**src/rtl/matmul_pkg.sv**
```systemverilog
// Shared types and constants for the tiled MAC array controller.
// States, width helper and default sizing used by matmul_tile_ctrl and its loop counters.
package matmul_pkg;

   typedef enum logic [2:0] {
      S_IDLE  = 3'd0,
      S_CLEAR = 3'd1,
      S_RUN   = 3'd2,
      S_DRAIN = 3'd3,
      S_WRITE = 3'd4,
      S_DONE  = 3'd5
   } state_t;

   localparam int K_MAX_DEF    = 16;
   localparam int T_MAX_DEF    = 8;
   localparam int PIPE_LAT_DEF = 2;

   // Bits needed to hold every value 0..max_val inclusive.
   function automatic int cnt_width(input int max_val);
      return $clog2(max_val + 1);
   endfunction

endpackage

```
**src/rtl/matmul_loop_cnt.sv**
```systemverilog
// Loop index counter: synchronous clear, increment strobe, and a flag
// that marks the final iteration (value == limit-1).
module matmul_loop_cnt #(
   parameter int W = 4
) (
   input  logic         clk,
   input  logic         rst_n,
   input  logic         clr,
   input  logic         inc,
   input  logic [W-1:0] limit,
   output logic [W-1:0] value,
   output logic         last
);

   localparam logic [W-1:0] ONE = W'(1);

   logic [W-1:0] r_value;

   always_ff @(posedge clk or negedge rst_n) begin
      if (!rst_n) begin
         r_value <= '0;
      end else if (clr) begin
         r_value <= '0;
      end else if (inc) begin
         r_value <= r_value + ONE;
      end
   end

   assign value = r_value;
   assign last  = (r_value == (limit - ONE));

endmodule

```
**src/rtl/matmul_tile_ctrl.sv**
```systemverilog
// Tile sequencer for the MAC array: per tile clears, accumulates k beats,
// drains the pipeline and hands the result to writeback. Optional MATMUL_PERF_CNT_EN adds stall_cnt.
module matmul_tile_ctrl
   import matmul_pkg::*;
#(
   parameter  int K_MAX    = K_MAX_DEF,
   parameter  int T_MAX    = T_MAX_DEF,
   parameter  int PIPE_LAT = PIPE_LAT_DEF,
   localparam int KW       = cnt_width(K_MAX),
   localparam int TW       = cnt_width(T_MAX)
) (
   input  logic          clk,
   input  logic          rst_n,
   input  logic          start,
   input  logic [KW-1:0] k_len,
   input  logic [TW-1:0] tile_cnt,
   input  logic          op_valid,
   output logic          op_ready,
   output logic          en,
   output logic          clear,
   output logic [KW-1:0] k,
   output logic [TW-1:0] tile,
   output logic          acc_last,
   output logic          res_valid,
   input  logic          res_ready,
   output logic          busy,
   output logic          done,
   output logic          err
`ifdef MATMUL_PERF_CNT_EN
   ,
   output logic [31:0]   stall_cnt
`endif
);

   localparam int DW = (PIPE_LAT > 0) ? cnt_width(PIPE_LAT) : 1;
   localparam logic [DW-1:0] DRAIN_LAST = DW'((PIPE_LAT > 0) ? (PIPE_LAT - 1) : 0);
   localparam logic [DW-1:0] DRAIN_ONE  = DW'(1);
   localparam logic [KW-1:0] K_LIM      = KW'(K_MAX);
   localparam logic [TW-1:0] T_LIM      = TW'(T_MAX);

   state_t        r_state;
   state_t        w_state_nxt;
   logic [KW-1:0] r_k_len;
   logic [TW-1:0] r_tile_cnt;
   logic          r_err;
   logic [DW-1:0] r_drain_cnt;

   logic          w_start_acc;
   logic          w_illegal;
   logic          w_en;
   logic          w_res_hs;
   logic          w_k_last;
   logic          w_tile_last;

   // Handshakes: a beat transfers when op_valid & op_ready (RUN only); a
   // result transfers when res_valid & res_ready (WRITE only). Neither
   // ready nor valid ever depends on its partner in the same cycle.
   assign w_start_acc = (r_state == S_IDLE) & start;
   assign w_illegal   = (k_len == '0) | (k_len > K_LIM) |
                        (tile_cnt == '0) | (tile_cnt > T_LIM);
   assign w_en        = op_valid & (r_state == S_RUN);
   assign w_res_hs    = res_ready & (r_state == S_WRITE);

   matmul_loop_cnt #(.W(KW)) u_k_cnt (
      .clk   (clk),
      .rst_n (rst_n),
      .clr   (r_state == S_CLEAR),
      .inc   (w_en),
      .limit (r_k_len),
      .value (k),
      .last  (w_k_last)
   );

   matmul_loop_cnt #(.W(TW)) u_tile_cnt (
      .clk   (clk),
      .rst_n (rst_n),
      .clr   (w_start_acc),
      .inc   (w_res_hs & ~w_tile_last),
      .limit (r_tile_cnt),
      .value (tile),
      .last  (w_tile_last)
   );

   always_ff @(posedge clk or negedge rst_n) begin
      if (!rst_n) begin
         r_state <= S_IDLE;
      end else begin
         r_state <= w_state_nxt;
      end
   end

   always_comb begin
      w_state_nxt = r_state;
      case (r_state)
         S_IDLE:  if (start) w_state_nxt = w_illegal ? S_DONE : S_CLEAR;
         S_CLEAR: w_state_nxt = S_RUN;
         S_RUN:   if (w_en && w_k_last) w_state_nxt = (PIPE_LAT == 0) ? S_WRITE : S_DRAIN;
         S_DRAIN: if (r_drain_cnt == DRAIN_LAST) w_state_nxt = S_WRITE;
         S_WRITE: if (res_ready) w_state_nxt = w_tile_last ? S_DONE : S_CLEAR;
         S_DONE:  w_state_nxt = S_IDLE;
         default: w_state_nxt = S_IDLE;
      endcase
   end

   always_ff @(posedge clk or negedge rst_n) begin
      if (!rst_n) begin
         r_k_len     <= '0;
         r_tile_cnt  <= '0;
         r_err       <= 1'b0;
         r_drain_cnt <= '0;
      end else begin
         if (w_start_acc) begin
            r_k_len    <= k_len;
            r_tile_cnt <= tile_cnt;
            r_err      <= w_illegal;
         end
         r_drain_cnt <= (r_state == S_DRAIN) ? (r_drain_cnt + DRAIN_ONE) : '0;
      end
   end

   assign op_ready  = (r_state == S_RUN);
   assign en        = w_en;
   assign clear     = (r_state == S_CLEAR);
   assign acc_last  = w_en & w_k_last;
   assign res_valid = (r_state == S_WRITE);
   assign busy      = (r_state != S_IDLE);
   assign done      = (r_state == S_DONE);
   assign err       = (r_state == S_DONE) & r_err;

`ifdef MATMUL_PERF_CNT_EN
   logic [31:0] r_stall_cnt;
   logic        w_stall;

   assign w_stall = ((r_state == S_RUN) & ~op_valid) | ((r_state == S_WRITE) & ~res_ready);

   always_ff @(posedge clk or negedge rst_n) begin
      if (!rst_n) begin
         r_stall_cnt <= '0;
      end else if (w_start_acc) begin
         r_stall_cnt <= '0;
      end else if (w_stall && (r_stall_cnt != '1)) begin
         r_stall_cnt <= r_stall_cnt + 32'd1;
      end
   end

   assign stall_cnt = r_stall_cnt;
`endif

endmodule

```
**config.mk**
```make
export PLATFORM = ihp-sg13g2
export DESIGN_NAME = matmul_tile_ctrl
export DESIGN_NICKNAME = d
export VERILOG_FILES = /design/src/rtl/matmul_pkg.sv /design/src/rtl/matmul_loop_cnt.sv /design/src/rtl/matmul_tile_ctrl.sv
export SDC_FILE = /design/constraint.sdc
export NUM_CORES = 1
export LEC_CHECK = 0
export BUFFER_PORTS_ARGS = -buffer_cell sg13g2_buf_1
export CORE_MARGIN = 35
export CORE_UTILIZATION = 59
export CTS_CLUSTER_DIAMETER = 100
export DETAILED_ROUTE_END_ITERATION = 10
export HOLD_SLACK_MARGIN = 0.03
export MAX_ROUTING_LAYER = Metal4
export PLACE_DENSITY_LB_ADDON = 0.12
export SLEW_MARGIN = 20
export SYNTH_ARGS = -nofsm -noshare
export SYNTH_HDL_FRONTEND = slang
export SYNTH_SLANG_ARGS = --single-unit
```
**constraint.sdc**
```tcl
create_clock -name clk -period 2.25 [get_ports clk]
set_input_delay 0.1125 -clock clk [delete_from_list [all_inputs] [get_ports clk]]
set_output_delay 0.1125 -clock clk [all_outputs]
set_load 0.01 [all_outputs]
```
==> impl_metrics.toml, run 1 <==
[pwr]
power.static_leakage_nw = 82.8
ir_drop_uv = 4350
power_per_cell_area_nw_per_um2 = 547
p_total_w = 0.00154

[grt]
grt_max_degree = 9
grt_pass1_wl_mm = 7.31
top_usage_layer = "Metal2"
grt_overflow = 0
track_usage_pct = 5.01
grt_util_metal2_pct = 8.97
grt_pass1_vias = 1148
antenna_found_initial = 0
grt_util_metal4_pct = 0
grtUsagemetal3_pct = 5.82

[detailed_routing]
via_count = 1144
route.final.wire_length_mm = 4.77
detail-route-antenna-nets = 0
drt-initial-drc-count = 77
first_pass_iters = 4
drc_errors = 0
post_drt_wl_per_cell_um = 25.2
via_per_inst = 6.05

[sta]
setup_violations = 0
slew_headroom_pct = 89.8
period_needed_ns = 1.21
fin_setup_tns_ns = 0
fin_crit_sh_pct = 54.0
setup_slack_ns = 1.04
clock_skew_ns = 0.00836
hold_viol_final = 0
rsz0062_at_grt = "false"
worstMarginPinSlew_ns = 0.255
fmax_ghz = 0.823
drv_fanout = 0
slew_viol_final = 0

[floorplan]
die_x_um = 135
rows = 16
die-area_um2 = 18300
initial_core_util_pct = 63.9
well_tap_count = 0
io_pins = 31
core-area_um2 = 3950
die_h_um = 135

[finish]
drive_above_1_share_pct = 4.76
nets = 205
fin_area_um2 = 2810
num_antenna_cells = 0
utilization_pct = 71.1
seq_area_um2 = 1180
multiInputGateArea_um2 = 1260
synthToLayoutAreaGrowth_pct = 11.2
fill_cells = 197

[synth]
yosysSeqAreaShare_pct = 46.6
yosysTopAreaCellShare_pct = 46.6
syn_nets = 165
ys_top_cells_by_area = "dfrbpq_1 47%, mux2_1 8.6%, xnor2_1 5.8%"
postSynthCellCount = 151
yosysUniqueCellTypes = 30
syn-mean-instance-area_um2 = 16.7
synth_top_cell_by_area = "dfrbpq_1"
synth_area_um2 = 2520
synth-seq-cells = 24
synth_ff_type = "dfrbpq_1"
synth_warnings = 1

[place]
pre_cts_slack_ns = 1.09
dpl_cell_area_um2 = 2760
port_buffers = 30
place.gp.congestion = 0.632
detailed_place_hpwl_mm = 3.89

[clocking]
cts_buffer_depth = 2
post-cts-setup-buffers = 0
htree_levels = 2
hold_buffers = 0
cts_buffers = 5
cts_root_buf = "buf_2"
numClockSinks = 24
clk_pin_slew_ns = 0.07
clk_latency_ns = 0.20
cts_resized = 0
cts_tree = "built"

[status]
status = "finished, final reports clean"

[setup_path]
critPathCaptureType = "output port"
reg2regPathDepth = 6
path_max_fanout = 4
crit_type = "flop to output port"
startpoint_type = "flop"
arrival_ns = 1.10
required_ns = 2.14

[worst_hold_path]
hold_depth = 2
hp-class = "input pin to flop"

[job]
max-cap-violations = 0
cell usage in the layout (no fill, tap or decap), types with 5 or more instances in the layout:
master / synthesis / layout
inv_1: 12 / 12
mux2_1: 12 / 12
xnor2_1: 10 / 10
nand2_1: 5 / 5
buf_2: 1 / 5
buf_1: 2 / 36
a21oi_1: 8 / 8
and2_1: 9 / 9
nand3b_1: 5 / 5
dfrbpq_1: 24 / 24
o21ai_1: 6 / 6
nor2_1: 12 / 12
final cells by class:
type                    count  area share (%)
clock buffers               5            1.62
repair buffers             36            9.31
flip-flops and latches     24            41.9
inverters                  12            2.33
multi-input cells         112            44.9
report_power, final:
group	internal [W]	total (W)	switching [W]
clock	0.0000447	0.000132	0.0000870
sequential	0.000787	0.000910	0.000123
combinational	0.000251	0.000494	0.000243
state kept, by name (all words and copies together) (netlist names):
signal and flops:
r_k_len 5, r_drain_cnt 2, r_tile_cnt 4, r_state 3, u_tile_cnt.value 4, r_err 1, u_k_cnt.value 5
Yosys cell counts (3+ instances only):
cell type  instances
a21oi_1            8
and2_1             9
dfrbpq_1          24
inv_1             12
mux2_1            12
nand2_1            5
nand2b_1           4
nand3_1            4
nand3b_1           5
nand4_1            3
nor2_1            12
nor2b_1            4
nor3_1             4
nor4_1             4
o21ai_1            6
or2_1              4
or3_1              3
xnor2_1           10
kinds of logic after synthesis:
| kind of cell | count (synthesis) | synth area share (%) |
|---|---|---|
| XOR/XNOR | 12 | 6.90 |
| buffers and inverters | 15 | 3.52 |
| AO/OA/AOI/OAI | 19 | 7.55 |
| AND/OR/NAND/NOR | 69 | 26.8 |
| flip-flops | 24 | 46.6 |
| multiplexers | 12 | 8.63 |
critical path, cell delays in order, from the launching register on:
cell and delay, ns:
dfrbpq_1 0.24, xnor2_1 0.14, and3_1 0.15, a221oi_1 0.09
nor3_1 0.15, buf_1 0.13
per-stage QoR:
step                instances  hold WS, ns
finish                    189        0.111
global route              189       0.0844
CTS                       189        0.101
detailed placement        184        0.257
global placement          184        0.259
floorplan                 151        0.210
per-layer routing:
layer / wire length [µm] / up-vias / share of wire, %
Metal4: 86 / 0 / 1.8
Metal5: 0 / - / 0
Metal1: - / 619 / -
Metal3: 2090 / 17 / 44
Metal2: 2600 / 508 / 54
path summary, 6_finish.rpt:
path                                   from              to  slack [ns]
setup / recovery           u_k_cnt.value[2]        acc_last        1.04
hold / removal                  tile_cnt[0]   r_tile_cnt[0]        0.11
setup reg to reg                 r_state[0]           r_err        1.05
hold reg to reg              r_drain_cnt[0]  r_drain_cnt[0]        0.28
max in group asynchronous             rst_n  r_drain_cnt[1]        1.55
min in group asynchronous             rst_n      r_k_len[3]        0.19
Power figures use the tool's default switching activity.
==> inputs of run 2 (changes only) <==
Settings changed: ABC_AREA set to 1, CORE_UTILIZATION 59 to 55.
Clock period 2.25 ns to 1.3 ns, I/O delays scaled along.
==> run 2 against run 1 <==
Compared with the run above:
- clock skew barely moved
- register-to-register slack got worse by 0.77 ns
- first-iteration DRC count fell by 58%
- synthesized area fell by 0.29%
- routed wire length fell by 2.1%
- sequential power rose by 67%
- die area rose by 3.3%
- power rose by 68%
- clock power rose by 65%
- cell count rose by 16%
- utilization fell by 5.7 points
- worst hold slack got worse by 0.051 ns
- critical endpoint unchanged
- largest cell class unchanged
- largest power group unchanged
==> impl_metrics.toml, run 2 <==
[status]
status = "finished, final reports clean"

[pwr]
p_switching_w = 0.000781
power_frac_seq_pct = 58.9
swShare_pct = 30.3
ir_drop_uv = 7590
combPwrFrac_pct = 32.6
power_per_cell_area_nw_per_um2 = 914
pwr-share-clk_pct = 8.5
power.static_leakage_nw = 105
internal-power_w = 0.00180
p_total_w = 0.00258

[synth]
ys_top_cells_by_area = "dfrbpq_1 47%, nand2_1 12%, nor2_1 8.1%"
syn-mean-instance-area_um2 = 14.1
synth-seq-cells = 24
yosysTopAreaCellShare_pct = 46.7
synth.most_common_cell = "nand2_1"
ys_top_cells_by_count = "41 x nand2_1, 28 x nor2_1, 24 x dfrbpq_1, 18 x inv_1, 11 x nand3_1"
yosysSeqAreaShare_pct = 46.7
synth_top_cell_by_area = "dfrbpq_1"
synth_area_um2 = 2520
synth_ff_type = "dfrbpq_1"
syn_nets = 192
synth_warnings = 1
postSynthCellCount = 178
yosysUniqueCellTypes = 21

[setup_path]
reg2reg_to = "r_k_len[1]"
arrival_ns = 1.06
startpoint = "r_state[1]"
critPathCaptureType = "output port"
reg2regPathDepth = 6
required_ns = 1.24
path_max_fanout = 5
startpoint_type = "flop"
reg2reg_from = "r_state[0]"
crit_type = "flop to output port"
rrSetupSlack_ns = 0.28

[floorplan]
core-area_um2 = 4320
io_pins = 31
well_tap_count = 0
die_h_um = 138
initial_core_util_pct = 58.3
die-area_um2 = 18900
die_x_um = 138
rows = 17

[sta]
slew_headroom_pct = 90.8
fmax_ghz = 0.888
drv_fanout = 0
fin_crit_sh_pct = 86.7
hold_viol_final = 0
period_needed_ns = 1.13
clock_skew_ns = 0.00833
slew_viol_final = 0
rsz0062_at_grt = "false"
setup_violations = 0
fin_setup_tns_ns = 0
worstMarginPinSlew_ns = 0.231

[finish]
mostFrequentLayoutCells = "41 x nand2_1, 38 x buf_1, 28 x nor2_1, 23 x dfrbpq_1, 18 x inv_1"
stdcell_count = 219
final_common_cell = "nand2_1"
num_antenna_cells = 0
nets = 235
drive_above_1_share_pct = 5.48
synthToLayoutAreaGrowth_pct = 12.2

[detailed_routing]
route.final.wire_length_mm = 4.67
wl_metal3_mm = 2.11
post_drt_wl_per_cell_um = 21.3
wl_metal2_mm = 2.54
first_pass_iters = 4
metal4_length_um = 18
drc_errors = 0
drt-initial-drc-count = 32
via_count = 1177
via_per_inst = 5.37
detail-route-antenna-nets = 0

[worst_hold_path]
hold_end = "r_tile_cnt[2]"
hp-class = "input pin to flop"
hold_depth = 3
hp-start = "tile_cnt[2]"

[clocking]
htree_levels = 2
clk_latency_ns = 0.20
cts_buffer_depth = 2
clk_pin_slew_ns = 0.07
hold_buffers = 0
cts_root_buf = "buf_2"
numClockSinks = 24
cts_tree = "built"
cts_buffers = 5

[grt]
grt_overflow = 0
grt_max_degree = 9
top_usage_layer = "Metal2"
track_usage_pct = 4.67
grt_util_metal4_pct = 0
grt_pass1_vias = 1194
grt_pass1_wl_mm = 7.36
antenna_found_initial = 0
grt_util_metal2_pct = 7.98
grtUsagemetal3_pct = 5.76

[job]
max-cap-violations = 0

[place]
port_buffers = 30
place.gp.congestion = 0.621
detailed_place_hpwl_mm = 3.97
dpl.cell_count = 213
[run 2: kinds of logic (layout without fill, tap and decap cells)]
logic type,count (synthesis),in the layout,share of synthesized area [%]
AND/OR/NAND/NOR,103,103,33.1
flip-flops,24,24,46.7
buffers and inverters,21,62,4.97
AO/OA/AOI/OAI,13,13,4.69
XOR/XNOR,12,12,6.92
multiplexers,5,5,3.60
[run 2: area by class of cell]
type / instances / area [µm²]
fillers: 222 / 1500
inverters: 19 / 109
clock buffers: 5 / 45.4
multi-input cells: 133 / 1220
flip-flops and latches: 24 / 1180
repair buffers: 38 / 276
[run 2: repair_timing]
action | in CTS | in global routing
resized for setup | 0 | 1
setup buffers | 0 | 1
setup endpoints to repair | 0 | 1
[run 2: how the worst max path moves through the flow]
stage,to,slack [ns]
floorplan,r_state[2],0.32
CTS,acc_last,0.08
detailed placement,u_k_cnt.value[4],0.25
global placement,r_state[2],0.32
global route,acc_last,0.04
finish,acc_last,0.17
[run 2: stage by stage]
stage | hold slack [ns] | cell area (µm²) | worst slack, ns | utilization [%]
3_3_place_gp | 0.259 | 2770 | 0.316 | 64.1
5_1_grt | 0.0499 | 2820 | 0.0388 | 65.4
2_1_floorplan | 0.162 | 2520 | 0.318 | -
3_5_place_dp | 0.263 | 2770 | 0.249 | 64.1
4_1_cts | 0.0505 | 2810 | 0.0826 | 65.2
6_report | 0.0604 | 2820 | 0.173 | 65.4
[run 2: routing by layer]
metal	share of wire [%]	vias up
Metal1	-	667
Metal2	54	504
Metal3	45	6
Metal4	0.39	0
Metal5	0	-
[run 2: worst max-delay path, stage by stage (launching register included)]
cell and delay [ns]:
dfrbpq_2 0.24, inv_4 0.04, nor3_2 0.11, nand2_2 0.09
nor2b_2 0.05, nand2_1 0.05, nor2_1 0.06, nand2_1 0.07
inv_1 0.04, buf_1 0.10
[run 2: power by group through the flow]
stage | sequential (W) | combinational (W) | clock, W
6_report | 0.00152 | 0.000843 | 0.000218
5_1_grt | 0.00154 | 0.000952 | 0.000243
4_1_cts | 0.00152 | 0.000846 | 0.000222
3_5_place_dp | 0.00154 | 0.000841 | 0
3_3_place_gp | 0.00152 | 0.000815 | 0
2_1_floorplan | 0.00150 | 0.000619 | 0
==> inputs of run 3 (changes only) <==
Settings changed: CORE_UTILIZATION 55 to 56, CTS_BUF_LIST set to sg13g2_buf_8.
==> run 3 against run 2 <==
Compared with the run above:
- non-clock buffer count fell by 1
- die area shrank 0.88%
- cell area rose by 2.2%
- clock power up 110%
- clock skew down 0.0054 ns
- first-iteration DRC count rose to 3.1 times the previous value
- global-route usage up 0.49 points
- utilization rose by 6.2 points
- critical path depth unchanged
- largest power group unchanged
==> impl_metrics.toml, run 3 (same netlist as run 2, synthesis figures left out) <==
[clocking]
hold_buffers = 0
clk_pin_slew_ns = 0.03
clk_latency_ns = 0.14
htree_levels = 2
cts_resized = 0
cts_root_buf = "buf_8"
cts_buffer_depth = 2
cts_tree = "built"
cts_buffers = 5
post-cts-setup-buffers = 0
numClockSinks = 24

[pwr]
p_total_w = 0.00284
pwr-share-clk_pct = 16.2
power.static_leakage_nw = 83.0
power_per_cell_area_nw_per_um2 = 983
internal-power_w = 0.00201
ir_drop_uv = 12500
combPwrFrac_pct = 29.9
p_switching_w = 0.000831
power_frac_seq_pct = 53.9
swShare_pct = 29.3

[status]
status = "finished, final reports clean"

[floorplan]
die_h_um = 137
die_x_um = 137
core-area_um2 = 4040
io_pins = 31
die-area_um2 = 18800
initial_core_util_pct = 62.4
rows = 16
well_tap_count = 0

[detailed_routing]
via_count = 1219
first_pass_iters = 4
route.final.wire_length_mm = 5.07
detail-route-antenna-nets = 0
post_drt_wl_per_cell_um = 23.2
drt-initial-drc-count = 98
drc_errors = 0
via_per_inst = 5.59

[worst_hold_path]
hp-start = "tile_cnt[2]"
hold_depth = 3
hold_end = "r_tile_cnt[2]"
hp-class = "input pin to flop"

[grt]
antenna_found_initial = 0
grt_pass1_vias = 1224
grt_pass1_wl_mm = 8.06
grt_max_degree = 9
track_usage_pct = 5.17
grt_overflow = 0

[setup_path]
crit_type = "flop to output port"
startpoint_type = "flop"
critPathCaptureType = "output port"
path_max_fanout = 5
arrival_ns = 1.07
reg2reg_to = "r_state[2]"
reg2reg_from = "r_state[1]"
reg2regPathDepth = 10
required_ns = 1.24
rrSetupSlack_ns = 0.20

[finish]
drive_above_1_share_pct = 5.05
fin_area_um2 = 2890
final_common_cell = "nand2_1"
synthToLayoutAreaGrowth_pct = 14.7
mostFrequentLayoutCells = "41 x nand2_1, 37 x buf_1, 28 x nor2_1, 24 x dfrbpq_1, 18 x inv_1"
nets = 234
utilization_pct = 71.5
num_antenna_cells = 0

[sta]
slew_viol_final = 0
drv_fanout = 0
fin_setup_tns_ns = 0
slew_headroom_pct = 84.8
setup_violations = 0
clock_skew_ns = 0.00288
rsz0062_at_grt = "false"
fmax_ghz = 0.880
fin_crit_sh_pct = 87.4
hold_viol_final = 0
whs_ns = 0.118
period_needed_ns = 1.14
worstMarginPinSlew_ns = 0.382

[place]
dpl_cell_area_um2 = 2770
port_buffers = 30
place.gp.congestion = 0.602
detailed_place_hpwl_mm = 4.29

[job]
max-cap-violations = 0
## run 3: cell types whose count changed in the layout (fill, tap and decap cells not counted), sizes merged
cell	previous run	this run
buf	43	42
## run 3: power groups by stage
stage	clock [W]	sequential, W	combinational [W]
after floorplan	0	0.00150	0.000619
after global placement	0	0.00152	0.000813
after detailed placement	0	0.00153	0.000853
after CTS	0.000466	0.00153	0.000861
after global routing	0.000494	0.00155	0.000965
final	0.000459	0.00153	0.000850
## run 3: critical path, stage by stage (launching register included)
cell and delay (ns):
dfrbpq_1 0.25, inv_4 0.05, nor3_2 0.13, nand2_2 0.10, nor2b_2 0.06, nand2_1 0.06, nor2_1 0.07, nand2_1 0.07
inv_1 0.04, buf_1 0.10
## run 3: metal layers
metal / routed length (µm) / vias to the layer above / track usage (%) / share of wire (%)
Metal1: - / 665 / - / -
Metal2: 2790 / 535 / 9.27 / 55
Metal3: 2210 / 19 / 6.01 / 44
Metal4: 70 / 0 / 0 / 1.4
Metal5: 0 / - / - / 0
## run 3: worst max path at each step
stage,startpoint,to,slack [ns],cells past startpoint
floorplan,r_state[1],r_state[2],0.32,10
detailed placement,r_state[1],r_state[2],0.21,10
global placement,r_state[1],r_state[0],0.23,10
global route,r_state[1],acc_last,0.03,9
finish,r_state[1],acc_last,0.16,9
CTS,r_state[1],acc_last,0.15,9
## run 3: metrics by stage
stage,setup slack (ns),std cells
final,0.164,218
after global routing,0.0321,218
after CTS,0.145,218
after detailed placement,0.209,213
after global placement,0.234,213
after floorplan,0.318,178
## run 3: final cells by class
class                      count  area [µm²]
multi-input combinational    133        1220
sequential                    24        1180
fill                         207        1150
timing repair buffer          37         269
clock buffer                   5         118
inverter                      19         109
